### src/rtl/core_sequencer.sv
// Multi-cycle control FSM for the TinyChip datapath: fetch, decode, execute,
// optional data-memory access, writeback, PC update and halt.
module core_sequencer #(
  parameter int PC_W    = 10,
  parameter int INSTR_W = 9,
  parameter int CNT_W   = 16
) (
  input  logic               clk,
  input  logic               reset,
  input  logic               start,
  output logic [PC_W-1:0]    imem_addr,
  output logic               imem_req,
  input  logic               imem_ack,
  input  logic [INSTR_W-1:0] imem_rdata,
  output logic [INSTR_W-1:0] instr,
  input  logic               dec_is_halt,
  input  logic               dec_is_mem,
  input  logic               dec_is_branch,
  input  logic               dec_writes_rf,
  input  logic               br_taken,
  input  logic [PC_W-1:0]    br_target,
  output logic               dmem_req,
  input  logic               dmem_ack,
  output logic               rf_we,
  output logic               busy,
  output logic               done,
  output logic [CNT_W-1:0]   cycle_count,
  output logic [2:0]         dbg_state
);

  typedef enum logic [2:0] {
    S_IDLE   = 3'd0,
    S_FETCH  = 3'd1,
    S_DECODE = 3'd2,
    S_EXEC   = 3'd3,
    S_MEM    = 3'd4,
    S_WB     = 3'd5,
    S_HALT   = 3'd6
  } state_e;

  state_e             state_q, state_d;
  logic [PC_W-1:0]    pc_q;
  logic [INSTR_W-1:0] instr_q;
  logic [CNT_W-1:0]   cnt_q;
  logic               imem_req_q, dmem_req_q, rf_we_q, busy_q, done_q;
  logic               launch;

  assign launch = start && (state_q == S_IDLE || state_q == S_HALT);

  // Handshake: a request stays high from the cycle its state is entered until
  // an ack is sampled on a rising edge; acks seen with the request low are ignored.
  always_comb begin
    state_d = state_q;
    case (state_q)
      S_IDLE:   if (start) state_d = S_FETCH;
      S_FETCH:  if (imem_ack) state_d = S_DECODE;
      S_DECODE: state_d = dec_is_halt ? S_HALT : S_EXEC;
      S_EXEC:   state_d = dec_is_mem ? S_MEM : S_WB;
      S_MEM:    if (dmem_ack) state_d = S_WB;
      S_WB:     state_d = S_FETCH;
      S_HALT:   if (start) state_d = S_FETCH;
      default:  state_d = S_IDLE;
    endcase
  end

  // Outputs are registered from the next state so they line up with state_q.
  always_ff @(posedge clk or negedge reset) begin
    if (!reset) begin
      state_q    <= S_IDLE;
      pc_q       <= '0;
      instr_q    <= '0;
      cnt_q      <= '0;
      imem_req_q <= 1'b0;
      dmem_req_q <= 1'b0;
      rf_we_q    <= 1'b0;
      busy_q     <= 1'b0;
      done_q     <= 1'b0;
    end else begin
      state_q    <= state_d;
      imem_req_q <= (state_d == S_FETCH);
      dmem_req_q <= (state_d == S_MEM);
      rf_we_q    <= (state_d == S_WB) && dec_writes_rf;
      busy_q     <= !(state_d == S_IDLE || state_d == S_HALT);
      done_q     <= (state_d == S_HALT);
      if (state_q == S_FETCH && imem_ack) instr_q <= imem_rdata;
      if (launch) begin
        pc_q  <= '0;
        cnt_q <= '0;
      end else begin
        if (busy_q && cnt_q != '1) cnt_q <= cnt_q + CNT_W'(1);
        if (state_q == S_WB)
          pc_q <= (dec_is_branch && br_taken) ? br_target : pc_q + PC_W'(1);
      end
    end
  end

  assign imem_addr   = pc_q;
  assign instr       = instr_q;
  assign imem_req    = imem_req_q;
  assign dmem_req    = dmem_req_q;
  assign rf_we       = rf_we_q;
  assign busy        = busy_q;
  assign done        = done_q;
  assign cycle_count = cnt_q;
  assign dbg_state   = state_q;

endmodule

### config.mk
export PLATFORM = asap7
export DESIGN_NAME = core_sequencer
export DESIGN_NICKNAME = d
export VERILOG_FILES = /design/src/rtl/core_sequencer.sv
export SDC_FILE = /design/constraint.sdc
export NUM_CORES = 1
export LEC_CHECK = 0
export BUFFER_PORTS_ARGS = -buffer_cell BUFx4_ASAP7_75t_R
export CORE_UTILIZATION = 45
export CORNER = BC
export CTS_CLUSTER_SIZE = 10
export DETAILED_ROUTE_END_ITERATION = 12
export HOLD_SLACK_MARGIN = 5.0
export PLACE_DENSITY = 0.73
export SYNTH_ARGS = -nofsm -noshare
export SYNTH_HDL_FRONTEND = slang
export SYNTH_SLANG_ARGS = --single-unit
### constraint.sdc
# times in ps, capacitances in fF
create_clock -name clk -period 196 [get_ports clk]
set_input_delay 19.6 -clock clk [delete_from_list [all_inputs] [get_ports clk]]
set_output_delay 19.6 -clock clk [all_outputs]
set_load 2 [all_outputs]
; After elaboration in Yosys (flattened, before gate mapping)
; Index checks and enable logic that the tools add are counted.
[word_totals]
latch_bits = 0
word_cells = 46
ramBits = 0
reg_bits = 43
romBits = 0
output_inout_bits = 43
mem_count = 0
[classes]
reduce_logical = 13
n_div = 0
add_sub_neg = 2
multipliers = 0
n_lt_le_gt_ge = 0
shift = 0
n_mux = 11
eq_ne = 11
bitwise = 0
[ops]
columns = op, count
row1 = $mux 16, 2
row2 = $mux 10, 3
row3 = $eq 3x3->1 const B, 6
row4 = $pmux 3 s6, 1
row5 = $add 16x1->16 const B, 1
row6 = $ne 16x16->1 const B, 1
row7 = $mux 3, 4
row8 = $add 10x1->10 const B, 1
row9 = $eq 3x1->1 const B, 2
row10 = $eq 3x2->1 const B, 2
row11 = $logic_not 3->1, 2
row12 = $logic_and 1x1->1, 5
row13 = $reduce_bool 2->1, 2
row14 = $logic_or 1x1->1, 2
row15 = $reduce_or 2->1, 1
row16 = $logic_not 1->1, 1
row17 = $mux 1, 1

; Logic depth before layout (Yosys ltp)
; Gate-level depths: netlist of run 1.
[logic_depth]
word_depth = 6
depth_mapped = 7
ltp_nobuf = 5

; Least setup slack after synthesis of run 1
; No wires, ideal clock.
[synth_timing]
path_type = register to register
start = register cnt_q[0], in the netlist cycle_count[0]
end = register cnt_q[14], in the netlist cycle_count[14]
period_less_slack_ps = 207.4
path_stages_with_launch = 6
setup_time_ps = 14.8
path_slack_ps = -11.4
path_buffers = 0
t_arrival_ps = 192.6
cell_sequence = DFFASRHQNx1 > OR5x1 > OR3x2 > OR5x1 > NAND2x1 > AND3x2
[synth_via]
elab_chain_cells = 3
elab_cells_between_ends = 6
[synth_lines]
columns = item, line
row1 = start: declaration, 44  ; logic [CNT_W-1:0] cnt_q;
row2 = start signal: assignment, 90  ; if (busy_q && cnt_q != '1) cnt_q <= cnt_q + CNT_W'(1);
row3 = $add 16x1->16 or $ne 16x16->1 (tied branches), 90
row4 = $mux 16 or $logic_and 1x1->1 (tied branches), 90
row5 = $mux 16 or $reduce_bool 2->1 (tied branches), --
; Several ways; a longest one is shown, not always the timed one. The select of a mux whose other input is x is not followed.
; A chain may end at the register's enable or synchronous reset.

; Worst setup path after layout of run 1
[layout_timing]
start = register cnt_q[0], in the netlist cycle_count[0]
end = register cnt_q[9], in the netlist cycle_count[9]
; Same word-level chain as after synthesis.

==> summary.md, run 1 <==
| Metric | Value |
|---|---|
| Setup_tns | 0 ps |
| Fraction of layout cells with a size suffix above 1 | between 30 and 40% |
| M3 capacity usage during global routing | roughly 17% |
| Core Rows | 32 |
| Largest net degree at the start of global routing | 25 |
| I/O Buffers | a little over 70 |
| Final GP Congestion | roughly 0.57 |
| Total power | between 1500 and 2000 uW |
| Die width | between 10 and 15 um |
| Synth area leader | DFFASRHQNx1 |
| Worst-Margin Slew | 79.9 ps |
| CTS max path bufs | 2 |
| Total internal power | between 900 and 1000 uW |
| CP Cell Sequence | OR5x1 > OR3x2 > BUFx3 > OR3x1 > NAND2x1 > AND3x1 |
| Clock network power share | between 10% and 20% |
| VDD IR max | 7000 uV |
| Final slew viol count | 0 |
| Synth Register Bits | 43 |
| Vias in the first global route | ~2,900 |
| Crit path max fanout | 4 |
| GRT Util Overall | 8.23% |
| Initial detailed-routing violation count | between 100 and 150 |
| Crit path kind | reg2reg |
| Syn Area/Cell | 0.132 um^2 |
| M4 Wirelength | between 90 and 100 um |
| Pre-antenna DRT Iters | 4 |
| Grt ovf | 0 |
| Worst min path class | in2reg |
| Area of placed instances | 47.4 um^2 |
| CP arrival | between 200 and 250 ps |
| CTS tree | done |
| Cell count after synthesis | 263 |
| Routed Antenna Nets | 0 |
| Clock Pin Slew Worst Setup and Hold Paths | ~26 ps |
| Sequential share of power | 30.8% |
| Startpoint Class | flop |
| DR WL/cell | 1.57 um |
| Antenna cells | 0 |
| Tmin final | between 150 and 200 ps |
| H-tree Lvls | 2 |
| Fillers | ~440 |
| Die area | about 120 um^2 |
| DR vias/cell | a little over 6 |
| Die Ht | between 10 and 15 um |
| Ports | around 70 |
| GR Layer Usage M2 | ~17% |
| Final Hold Viols | 0 |
| Critical path's slowest cell | DFFASRHQNx1 |
| Sw Share | a little under two fifths |
| Crit path capture type | flop |
| Slowest cell delay on critical path | approximately 47 ps |
| Post-route cell area | ~50 um^2 |
| Grt M4 use | ~3.6% |
| Root buffer cell | BUFx2 |
| WP buf/inv | 1 |
| Ys Warns | 1 |
| Core area | between 70 and 80 um^2 |
| Synth unique cells | 29 |
| Fin nets | between 400 and 500 |
| Number of remaining DRC errors | 0 |
| Final Routed Wirelength | about 760 um |
| Max-slew headroom | between 70% and 80% |
| Post-synthesis cell area | about 35 um^2 |
| Synth-to-Final Area Change | 43.1% |
| Net Sw Power | approximately 570 uW |
| Most frequent cells in the layout | BUFx4, INVx1, DFFASRHQNx1, TIEHIx1, BUFx3 |
| Fmax | 5210 MHz |
| Starting Density | 46.0% |
| Static Leak | about 0.028 uW |
| Status | complete, no violations |
| Via count | 2,996 |
| Combinational group share of total power | between 50 and 60% |
| Global route hottest layer | M2 |
| Area share of the largest cell type after synthesis | between 40 and 50% |
| Fin crit share | approximately 98% |
| Clk_skew | between 4 and 5 ps |
| Sink Count | 43 |
| Critical path's top delay family | simple AND/OR/NAND/NOR gates |
| Max Cap Viol | 0 |
| Pwr dens | just over 30,000 nW/um^2 |
| M2 Routed Length | 245 um |
| Worst Path Required | ~220 ps |
| Worst skew pair latency | 40 ps |
| Post-synthesis sequential area ratio | a little under half |
| Top post-synthesis cells by area | DFFASRHQNx1, AO21x1, INVx1, OR3x1, AO32x1 |
| Setup violations, final | 0 |
| First-pass GRT wire length | 1240 um |
| Dpl hpwl | 584 um |
| Most common cell after layout, fill and taps aside | BUFx4 |
| WL M3 | ~400 um |
| TritonCTS buffer count | 5 |
[logic make-up (layout without fill, tap and decap cells)]
kind of cell / count (synthesis) / count (layout) / synth area share [%]
other: 1 / 43 / 0.126
flip-flops: 43 / 43 / 46.9
AND/OR/NAND/NOR: 90 / 90 / 24.0
XOR/XNOR: 1 / 1 / 0.461
AO/OA/AOI/OAI: 64 / 64 / 19.1
buffers and inverters: 64 / 181 / 9.48
[state kept, by name, summed over array words and instances, names as in the netlist]
| name | cells |
|---|---|
| dbg_state | 3 |
| cycle_count | 16 |
| done | 1 |
| busy | 1 |
| imem_req | 1 |
| dmem_req | 1 |
| imem_addr | 10 |
| rf_we | 1 |
| instr | 9 |
[power groups by stage]
stage	Combinational, uW	Sequential, uW	Clock [uW]
4_1_cts	850	467	197
6_report	852	467	195
3_5_place_dp	842	476	0
5_1_grt	891	473	206
3_3_place_gp	838	474	0
2_1_floorplan	555	477	0
[repair_timing]
action / in CTS / in global routing
setup buffers: 0 / 1
endpoints found under the hold margin: 52 / 11
hold buffers: 12 / 8
pin swaps: 1 / 4
endpoints found under the setup margin: 1 / 4
resized for setup: 0 / 1
[worst register-to-register path, stage delays in order (launching register included)]
cell and delay (ps):
DFFASRHQNx1 47, OR5x1 37, OR3x2 29, BUFx3 16
OR3x1 24, NAND2x1 9, AND3x1 18
[final timing paths]
kind	start	to	slack (ps)	depth (start not counted)
min in group asynchronous	reset	dmem_req$_DFF_PN0_	18	4
worst max-delay path	cycle_count[0]$_DFFE_PN0P_	cycle_count[9]$_DFFE_PN0P_	4	6
max in group asynchronous	reset	imem_addr[6]$_DFFE_PN0P_	119	5
worst min-delay path	imem_rdata[4]	instr[4]$_DFFE_PN0P_	8	3
worst min register to register	instr[5]$_DFFE_PN0P_	instr[5]$_DFFE_PN0P_	50	2
worst max register to register	cycle_count[0]$_DFFE_PN0P_	cycle_count[9]$_DFFE_PN0P_	4	6
[stage by stage]
stage          util (%)  instances  hold slack, ps  setup slack [ps]
4_1_cts            64.9        477            5.68              3.18
2_1_floorplan         -        305            2.70             -10.6
3_5_place_dp       62.8        458            35.4              1.53
5_1_grt            65.9        486            5.39           -0.0917
6_report           65.9        486            8.11              4.12
3_3_place_gp       62.8        458            36.1              4.12
[cell type report]
cell class                 instances  area (um^2)  area share [%]
clock buffer                       7        0.773            1.55
inverter                          50         2.23            4.48
multi-input combinational        155         15.1            30.4
sequential                        43         16.3            32.7
tap                               64         1.87            3.75
tie                               43         1.88            3.78
timing repair buffer             124         11.6            23.3
[routing by layer]
layer | part of all wire [%] | vias up
M6 | 0 | 0
M4 | 12 | 41
M5 | 3.7 | 0
M7 | 0 | -
M2 | 32 | 1586
M1 | - | 1168
M3 | 52 | 201
[synth_stat cells, drive strengths merged]
cell       number
INV            50
NOR2           13
XOR2            1
NOR3            1
OR4             8
AO32           13
OA21            5
OR3            19
AOI21           3
AO221           1
DFFASRHQN      43
OR5             4
NAND2          11
AND5            1
AND2           10
OAI21           8
AND4            3
BUF            14
OR2             5
OA211           7
AO21           27
TIEHI           1
AND3           15
Note: power is estimated with default switching activity, not from simulation.
==> run 2: changes to the inputs <==
--- a/config.mk
+++ b/config.mk
@@ -5,13 +5,13 @@
 export SDC_FILE = /design/constraint.sdc
 export NUM_CORES = 1
 export LEC_CHECK = 0
+export ABC_AREA = 1
 export BUFFER_PORTS_ARGS = -buffer_cell BUFx4_ASAP7_75t_R
-export CORE_UTILIZATION = 45
+export CORE_UTILIZATION = 37
 export CORNER = BC
 export CTS_CLUSTER_SIZE = 10
 export DETAILED_ROUTE_END_ITERATION = 12
 export HOLD_SLACK_MARGIN = 5.0
-export PLACE_DENSITY = 0.73
 export SYNTH_ARGS = -nofsm -noshare
 export SYNTH_HDL_FRONTEND = slang
 export SYNTH_SLANG_ARGS = --single-unit
==> summary.md, run 2 <==
| Metric | Value |
|---|---|
| H-tree Lvls | 2 (unchanged) |
| Sw Share | 43.0% (+5.6 points) |
| Final Routed Wirelength | 807 um (+5.9%) |
| Pre-antenna DRT Iters | 2 (-2) |
| TritonCTS buffer count | 5 (unchanged) |
| Clock network power share | 9.9% (-3.0 points) |
| Post-synthesis sequential area ratio | 41.0% (-5.8 points) |
| Sequential share of power | 28.8% (-2.0 points) |
| Routed Antenna Nets | 0 (unchanged) |
| Final core occ | 53.8% (-12 points) |
| Setup violations, final | 0 (unchanged) |
| VDD IR max | 9490 uV (+36%) |
| R2R Path End | cycle_count[14]$_DFFE_PN0P_ |
| Grt ovf | 0 (unchanged) |
| Tmin final | 189 ps (-3.26 ps) |
| Initial detailed-routing violation count | 30 (-75%) |
| Post-route cell area | 57.0 um^2 (+14%) |
| Synth area leader | DFFASRHQNx1 |
| Area share of the largest cell type after synthesis | 41.0% (-5.8 points) |
| Fin crit share | 96.2% (-1.7 points) |
| CTS max path bufs | 2 (unchanged) |
| DP Cell Count | 509 (+11%) |
| Startpoint Class | flop |
| First-pass GRT wire length | 1380 um (+11%) |
| Die width | 12.4 um (+15%) |
| Via count | 3,162 (+5.5%) |
| Clk_skew | 4.12 ps (-0.143 ps) |
| Total internal power | 1120 uW (+18%) |
| Commonest cells post-synth | INVx1, DFFASRHQNx1, NAND2x1, NOR2x1, OAI21x1 |
| Final GP Congestion | 0.515 (-9.8%) |
| Syn Area/Cell | 0.132 um^2 (-0.50%) |
| Final Hold Viols | 0 (unchanged) |
| Unrepaired setup endpoints after global routing | true |
| Critical path's slowest cell | DFFASRHQNx1 |
| Largest net degree at the start of global routing | 44 (+76%) |
| Crit path kind | reg2reg |
| GRT Util Overall | 6.87% (-1.4 points) |
| Ys flop type | DFFASRHQNx1 |
| DR vias/cell | 5.62 (-8.9%) |
| Pwr dens | 34,300 nW/um^2 (+13%) |
| Antenna cells | 0 (unchanged) |
| Ys Warns | 1 (unchanged) |
| Most frequent cell after synthesis | INVx1 |
| Dpl hpwl | 630 um (+7.9%) |
| Number of remaining DRC errors | 0 (unchanged) |
| Fraction of layout cells with a size suffix above 1 | 37.4% (-1.7 points) |
| Die Ht | 12.4 um (+15%) |
| Synth Register Bits | 43 (unchanged) |
| Status | complete, no violations |
| CTS tree | done |
| Max-slew headroom | 56.0% (-19 points) |
| Synth unique cells | 30 (+3.4%) |
| Cell count after synthesis | 302 (+15%) |
| Worst Path Required | 224 ps (about the same) |
| CP arrival | 217 ps (-3 ps) |
| Worst min path class | in2reg |
| Crit path capture type | flop |
| Combinational group share of total power | 61.3% (+5.0 points) |
| Starting Density | 37.5% (-8.5 points) |
| Sink Count | 43 (unchanged) |
| Largest register FFs | 16 (unchanged) |
| Worst-Margin Slew | 141 ps (+60.8 ps) |
| Synth-to-Final Area Change | 43.4% |
| Critical path endpoint | cycle_count[14]$_DFFE_PN0P_ |
| Core area | 106 um^2 (+40%) |
| Most common cell after layout, fill and taps aside | BUFx4 |
| Area of placed instances | 52.6 um^2 (+11%) |
| Ports | 72 (unchanged) |
| Fmax | 5300 MHz (+1.7%) |
| Worst r2r src | cycle_count[1]$_DFFE_PN0P_ |
| CP Launch Point | cycle_count[1]$_DFFE_PN0P_ |
| Max Cap Viol | 0 (unchanged) |
| FF-to-FF path depth | 8 (+2) |
| Vias in the first global route | 3,191 (+11%) |
| Ys async rst share | 100% (unchanged) |
| Fin nets | 515 (+14%) |
| WHS | 9.42 ps (+1.32 ps) |
| Final slew viol count | 0 (unchanged) |
| Post-synthesis cell area | 39.7 um^2 (+14%) |
| Die area | 153 um^2 (+31%) |
| Total power | 1960 uW (+29%) |
| Clock Pin Slew Worst Setup and Hold Paths | 30 ps (+4 ps) |
| Most frequent cells in the layout | BUFx4, INVx1, BUFx2 |
| Static Leak | 0.0313 uW (+14%) |
| Worst skew pair latency | 42 ps (+2 ps) |
| Core Rows | 38 (+19%) |
| I/O Buffers | 71 (unchanged) |
| Non-filler cells in the finished layout | 563 (+16%) |
| Net Sw Power | 840 uW (+49%) |
| R2R setup slack | 7 ps (+3 ps) |
| CP Cell Sequence | NOR2x2 > NAND2x2 > NOR2x2 > NAND2x2 > OAI21x1 > INVx1 > NAND2x1 > OAI21x1 |
| Root buffer cell | BUFx2 |
| DR WL/cell | 1.43 um (-8.6%) |
| Slowest cell delay on critical path | 53 ps (+6 ps) |
| Top post-synthesis cells by area | DFFASRHQNx1, NAND2x1, NOR2x1, OAI21x1, INVx1 |
| Crit path max fanout | 4 (unchanged) |
==> run 2: cell count changes after synthesis, sizes merged, moves of 5 or more <==
cell | before | now
NAND3 | 0 | 14
INV | 50 | 61
NOR2 | 13 | 39
OAI21 | 8 | 25
OR3 | 19 | 1
OA211 | 7 | 1
OR4 | 8 | 1
AOI21 | 3 | 8
AO32 | 13 | 1
AO21 | 27 | 19
BUF | 14 | 6
NAND2 | 11 | 40
==> run 2: cell families (layout without fill, tap and decap cells) <==
group,after synthesis,in the layout,synth area share (%)
xor gates and xnor gates,4,4,1.61
other,1,43,0.110
AOI/OAI and AO/OA,68,68,19.0
buffers and inverters,67,210,8.51
and+or+nand+nor,119,119,29.7
DFF,43,43,41.0
==> run 2: worst max-delay path: cells and delay by family, from the launching register on <==
kind,cells,cell delay (ps)
flops,1,53
compound gates,2,27
simple gates,5,69
buf+inv,1,25
==> run 2: repair_timing <==
item | 4_1_cts | 5_1_grt
endpoints found under the setup margin | 0 | 13
gates resized for setup | 0 | 2
setup buffers | 0 | 6
endpoints found under the hold margin | 62 | 7
hold buffers | 32 | 8
==> run 2: layout make-up <==
cell class / instances / area, um^2
tie cells: 43 / 1.88
inverters: 61 / 2.80
clock buffers: 6 / 0.598
clock inverters: 2 / 0.175
well taps: 76 / 2.22
multi-input cells: 191 / 20.0
repair buffers: 141 / 13.0
flip-flops and latches: 43 / 16.3
fillers: 599 / 48.9
==> run 2: how the worst min path moves through the flow <==
stage / end / start / slack [ps] / cells past startpoint
floorplan: busy$_DFF_PN0_ / reset / 3 / 0
global placement: imem_addr[9]$_DFFE_PN0P_ / reset / 36 / 1
detailed placement: imem_addr[9]$_DFFE_PN0P_ / reset / 36 / 1
CTS: imem_addr[9]$_DFFE_PN0P_ / br_target[9] / 5 / 4
global route: done$_DFF_PN0_ / imem_ack / 7 / 4
finish: rf_we$_DFF_PN0_ / dec_is_mem / 9 / 5
==> run 2: power by group through the flow <==
| stage | Combinational [uW] | Sequential [uW] | Clock (uW) |
|---|---|---|---|
| final | 1200 | 564 | 194 |
| after global routing | 1260 | 572 | 208 |
| after CTS | 1170 | 566 | 201 |
| after detailed placement | 1150 | 574 | 0 |
| after global placement | 1150 | 573 | 0 |
| after floorplan | 777 | 575 | 0 |
==> run 2: per-stage QoR <==
step	setup WS, ps	setup TNS [ps]
2_1_floorplan	-6.18	-49.1
3_3_place_gp	10.9	0
3_5_place_dp	7.99	0
4_1_cts	4.29	0
5_1_grt	-0.356	-0.356
6_report	7.37	0
==> run 2: layer usage <==
layer / share of wire [%] / GRT usage, % / routed length, um
M6: 0 / 0 / 0
M7: 0 / 0 / 0
M5: 4.3 / 2.12 / 35
M2: 36 / 14.0 / 289
M3: 52 / 14.7 / 416
M4: 8.2 / 2.82 / 66
==> run 3: changes to the inputs <==
--- a/config.mk
+++ b/config.mk
@@ -7,7 +7,7 @@
 export LEC_CHECK = 0
 export ABC_AREA = 1
 export BUFFER_PORTS_ARGS = -buffer_cell BUFx4_ASAP7_75t_R
-export CORE_UTILIZATION = 37
+export CORE_UTILIZATION = 35
 export CORNER = BC
 export CTS_CLUSTER_SIZE = 10
 export DETAILED_ROUTE_END_ITERATION = 12
==> summary.md, run 3 (synthesized netlist as in run 2, its figures left out) <==
| Metric | Value |
|---|---|
| Status | complete, no violations |
| DR WL/cell | 1.44 um (+0.47%) |
| R2R setup slack | 7 ps (about the same) |
| Initial detailed-routing violation count | 25 (-17%) |
| Crit path max fanout | 4 (unchanged) |
| Worst skew pair latency | 41 ps (about the same) |
| Most frequent cells in the layout | BUFx4, INVx1, DFFASRHQNx1, TIEHIx1, BUFx2 |
| CP Cell Sequence | NOR2x2 > NAND2x2 > NOR2x2 > NAND2x2 > OAI21x1 > INVx1 > NAND2x1 > OAI21x1 |
| Die Ht | 12.7 um (+2.4%) |
| Antenna cells | 0 (unchanged) |
| Starting Density | 35.6% (-1.9 points) |
| WL M3 | 411 um (-1.2%) |
| Vias in the first global route | 3,142 (-1.5%) |
| M4 Wirelength | 73 um (+11%) |
| Core area | 111 um^2 (+5.3%) |
| Crit path kind | reg2reg |
| Die width | 12.7 um (+2.4%) |
| Root buffer cell | BUFx2 |
| H-tree Lvls | 2 (unchanged) |
| Slowest cell delay on critical path | 53 ps (about the same) |
| Fin nets | 518 (+0.58%) |
| Die area | 160 um^2 (+4.8%) |
| GRT Util Overall | 6.47% (-0.40 points) |
| Clock Pin Slew Worst Setup and Hold Paths | 32 ps (about the same) |
| First-pass GRT wire length | 1390 um (+0.73%) |
| Worst Path Required | 224 ps (about the same) |
| Most common cell after layout, fill and taps aside | BUFx4 |
| Worst-Margin Slew | 141 ps (+0.510 ps) |
| Critical path's slowest cell | DFFASRHQNx1 |
| Fmax | 5300 MHz (about the same) |
| CP arrival | 217 ps (about the same) |
| Max Cap Viol | 0 (unchanged) |
| Synth-to-Final Area Change | 43.9% |
| I/O Buffers | 71 (unchanged) |
| Pre-antenna DRT Iters | 3 (+1) |
| CTS tree | done |
| Worst min path class | in2reg |
| Largest net degree at the start of global routing | 44 (unchanged) |
| Setup_tns | 0 ps (unchanged) |
| Fin crit share | 96.2% (about the same) |
| Area of placed instances | 53.1 um^2 (+1.0%) |
| Crit path capture type | flop |
| Static Leak | 0.0314 uW (+0.30%) |
| Final slew viol count | 0 (unchanged) |
| M2 Routed Length | 307 um (+6.2%) |
| DR vias/cell | 5.46 (-2.9%) |
| Max layer used | M5 |
| Final core occ | 51.3% (-2.5 points) |
| Largest register FFs | 16 (unchanged) |
| Clk_skew | 3.53 ps (-0.585 ps) |
| Fraction of layout cells with a size suffix above 1 | 37.8% (+0.38 points) |
| Final Routed Wirelength | 818 um (+1.4%) |
| Max-slew headroom | 55.9% (-0.16 points) |
| Dpl hpwl | 645 um (+2.4%) |
| Fillers | 622 (+3.8%) |
| TritonCTS buffer count | 5 (unchanged) |
| Final GP Congestion | 0.514 (-0.25%) |
| Number of remaining DRC errors | 0 (unchanged) |
| Final Hold Viols | 0 (unchanged) |
| Grt ovf | 0 (unchanged) |
| Setup violations, final | 0 (unchanged) |
| Ports | 72 (unchanged) |
| VDD IR max | 9590 uV (+1.1%) |
| CTS max path bufs | 2 (unchanged) |
| Startpoint Class | flop |
| Via count | 3,099 (-2.0%) |
| Post-route cell area | 57.2 um^2 (+0.36%) |
| Pwr dens | 34,000 nW/um^2 (-0.82%) |
| Routed Antenna Nets | 0 (unchanged) |
| Sink Count | 43 (unchanged) |
| Core Rows | 39 (+2.6%) |
| Tmin final | 189 ps (-0.0756 ps) |
==> run 3: cell count changes in the layout (fill, tap and decap cells not counted) <==
cell    change
BUFx12      -1
BUFx2       -3
BUFx3       +6
BUFx4f      -1
BUFx6f      +1
INVx3       +3
INVx4       -2
==> run 3: what timing repair did <==
action                     in CTS  in global routing
setup endpoints to repair       0                 11
gates resized for setup         0                  3
hold buffers                   32                  5
hold endpoints to repair       61                  4
setup buffers                   0                  8
==> run 3: report_power, final <==
part	total (uW)	switching [uW]	leakage, uW	internal, uW
Combinational	1220	616	0.0264	603
Sequential	563	107	0.00461	456
Clock	164	120	0.000381	44.4
Total	1950	843	0.0314	1100
==> run 3: worst max-delay path, delay by kind of cell, from the launching register on <==
family                 cells  cell delay [ps]
AND/OR/NAND/NOR            5               68
AO/OA/AOI/OAI              2               28
buffers and inverters      1               25
flip-flops                 1               53
==> run 3: per-stage QoR <==
| step | std cells | power [uW] | setup slack [ps] | hold slack [ps] |
|---|---|---|---|---|
| after floorplan | 344 | 1350 | -6.18 | 2.70 |
| after global placement | 515 | 1750 | 9.83 | 36.1 |
| after detailed placement | 515 | 1750 | 7.10 | 36.7 |
| after CTS | 555 | 1930 | 1.47 | 5.42 |
| after global routing | 568 | 2030 | -0.310 | 5.49 |
| final | 568 | 1950 | 7.45 | 7.19 |
==> run 3: final cells by class <==
type / count / area [um^2] / area share (%)
Multi-Input combinational cell: 191 / 20.0 / 35.0
Sequential cell: 43 / 16.3 / 28.5
Timing Repair Buffer: 144 / 13.3 / 23.3
Inverter: 61 / 2.78 / 4.87
Tap cell: 78 / 2.27 / 3.98
Tie cell: 43 / 1.88 / 3.29
Clock buffer: 5 / 0.365 / 0.638
Clock inverter: 3 / 0.233 / 0.408
==> run 3: final timing paths <==
path,endpoint,cells after the start,start
min in group asynchronous,cycle_count[5]$_DFFE_PN0P_,3,reset
max in group asynchronous,imem_addr[8]$_DFFE_PN0P_,3,reset
hold / removal,imem_addr[3]$_DFFE_PN0P_,3,dec_is_branch
setup reg to reg,cycle_count[14]$_DFFE_PN0P_,8,cycle_count[0]$_DFFE_PN0P_
setup / recovery,cycle_count[14]$_DFFE_PN0P_,8,cycle_count[0]$_DFFE_PN0P_
hold reg to reg,imem_addr[1]$_DFFE_PN0P_,1,imem_addr[1]$_DFFE_PN0P_
==> run 3: layer usage <==
layer,global-route usage (%),vias up
M1,-,1278
M2,13.9,1655
M3,13.3,129
M4,2.85,37
M5,1.62,0
M6,0,0
M7,0,-
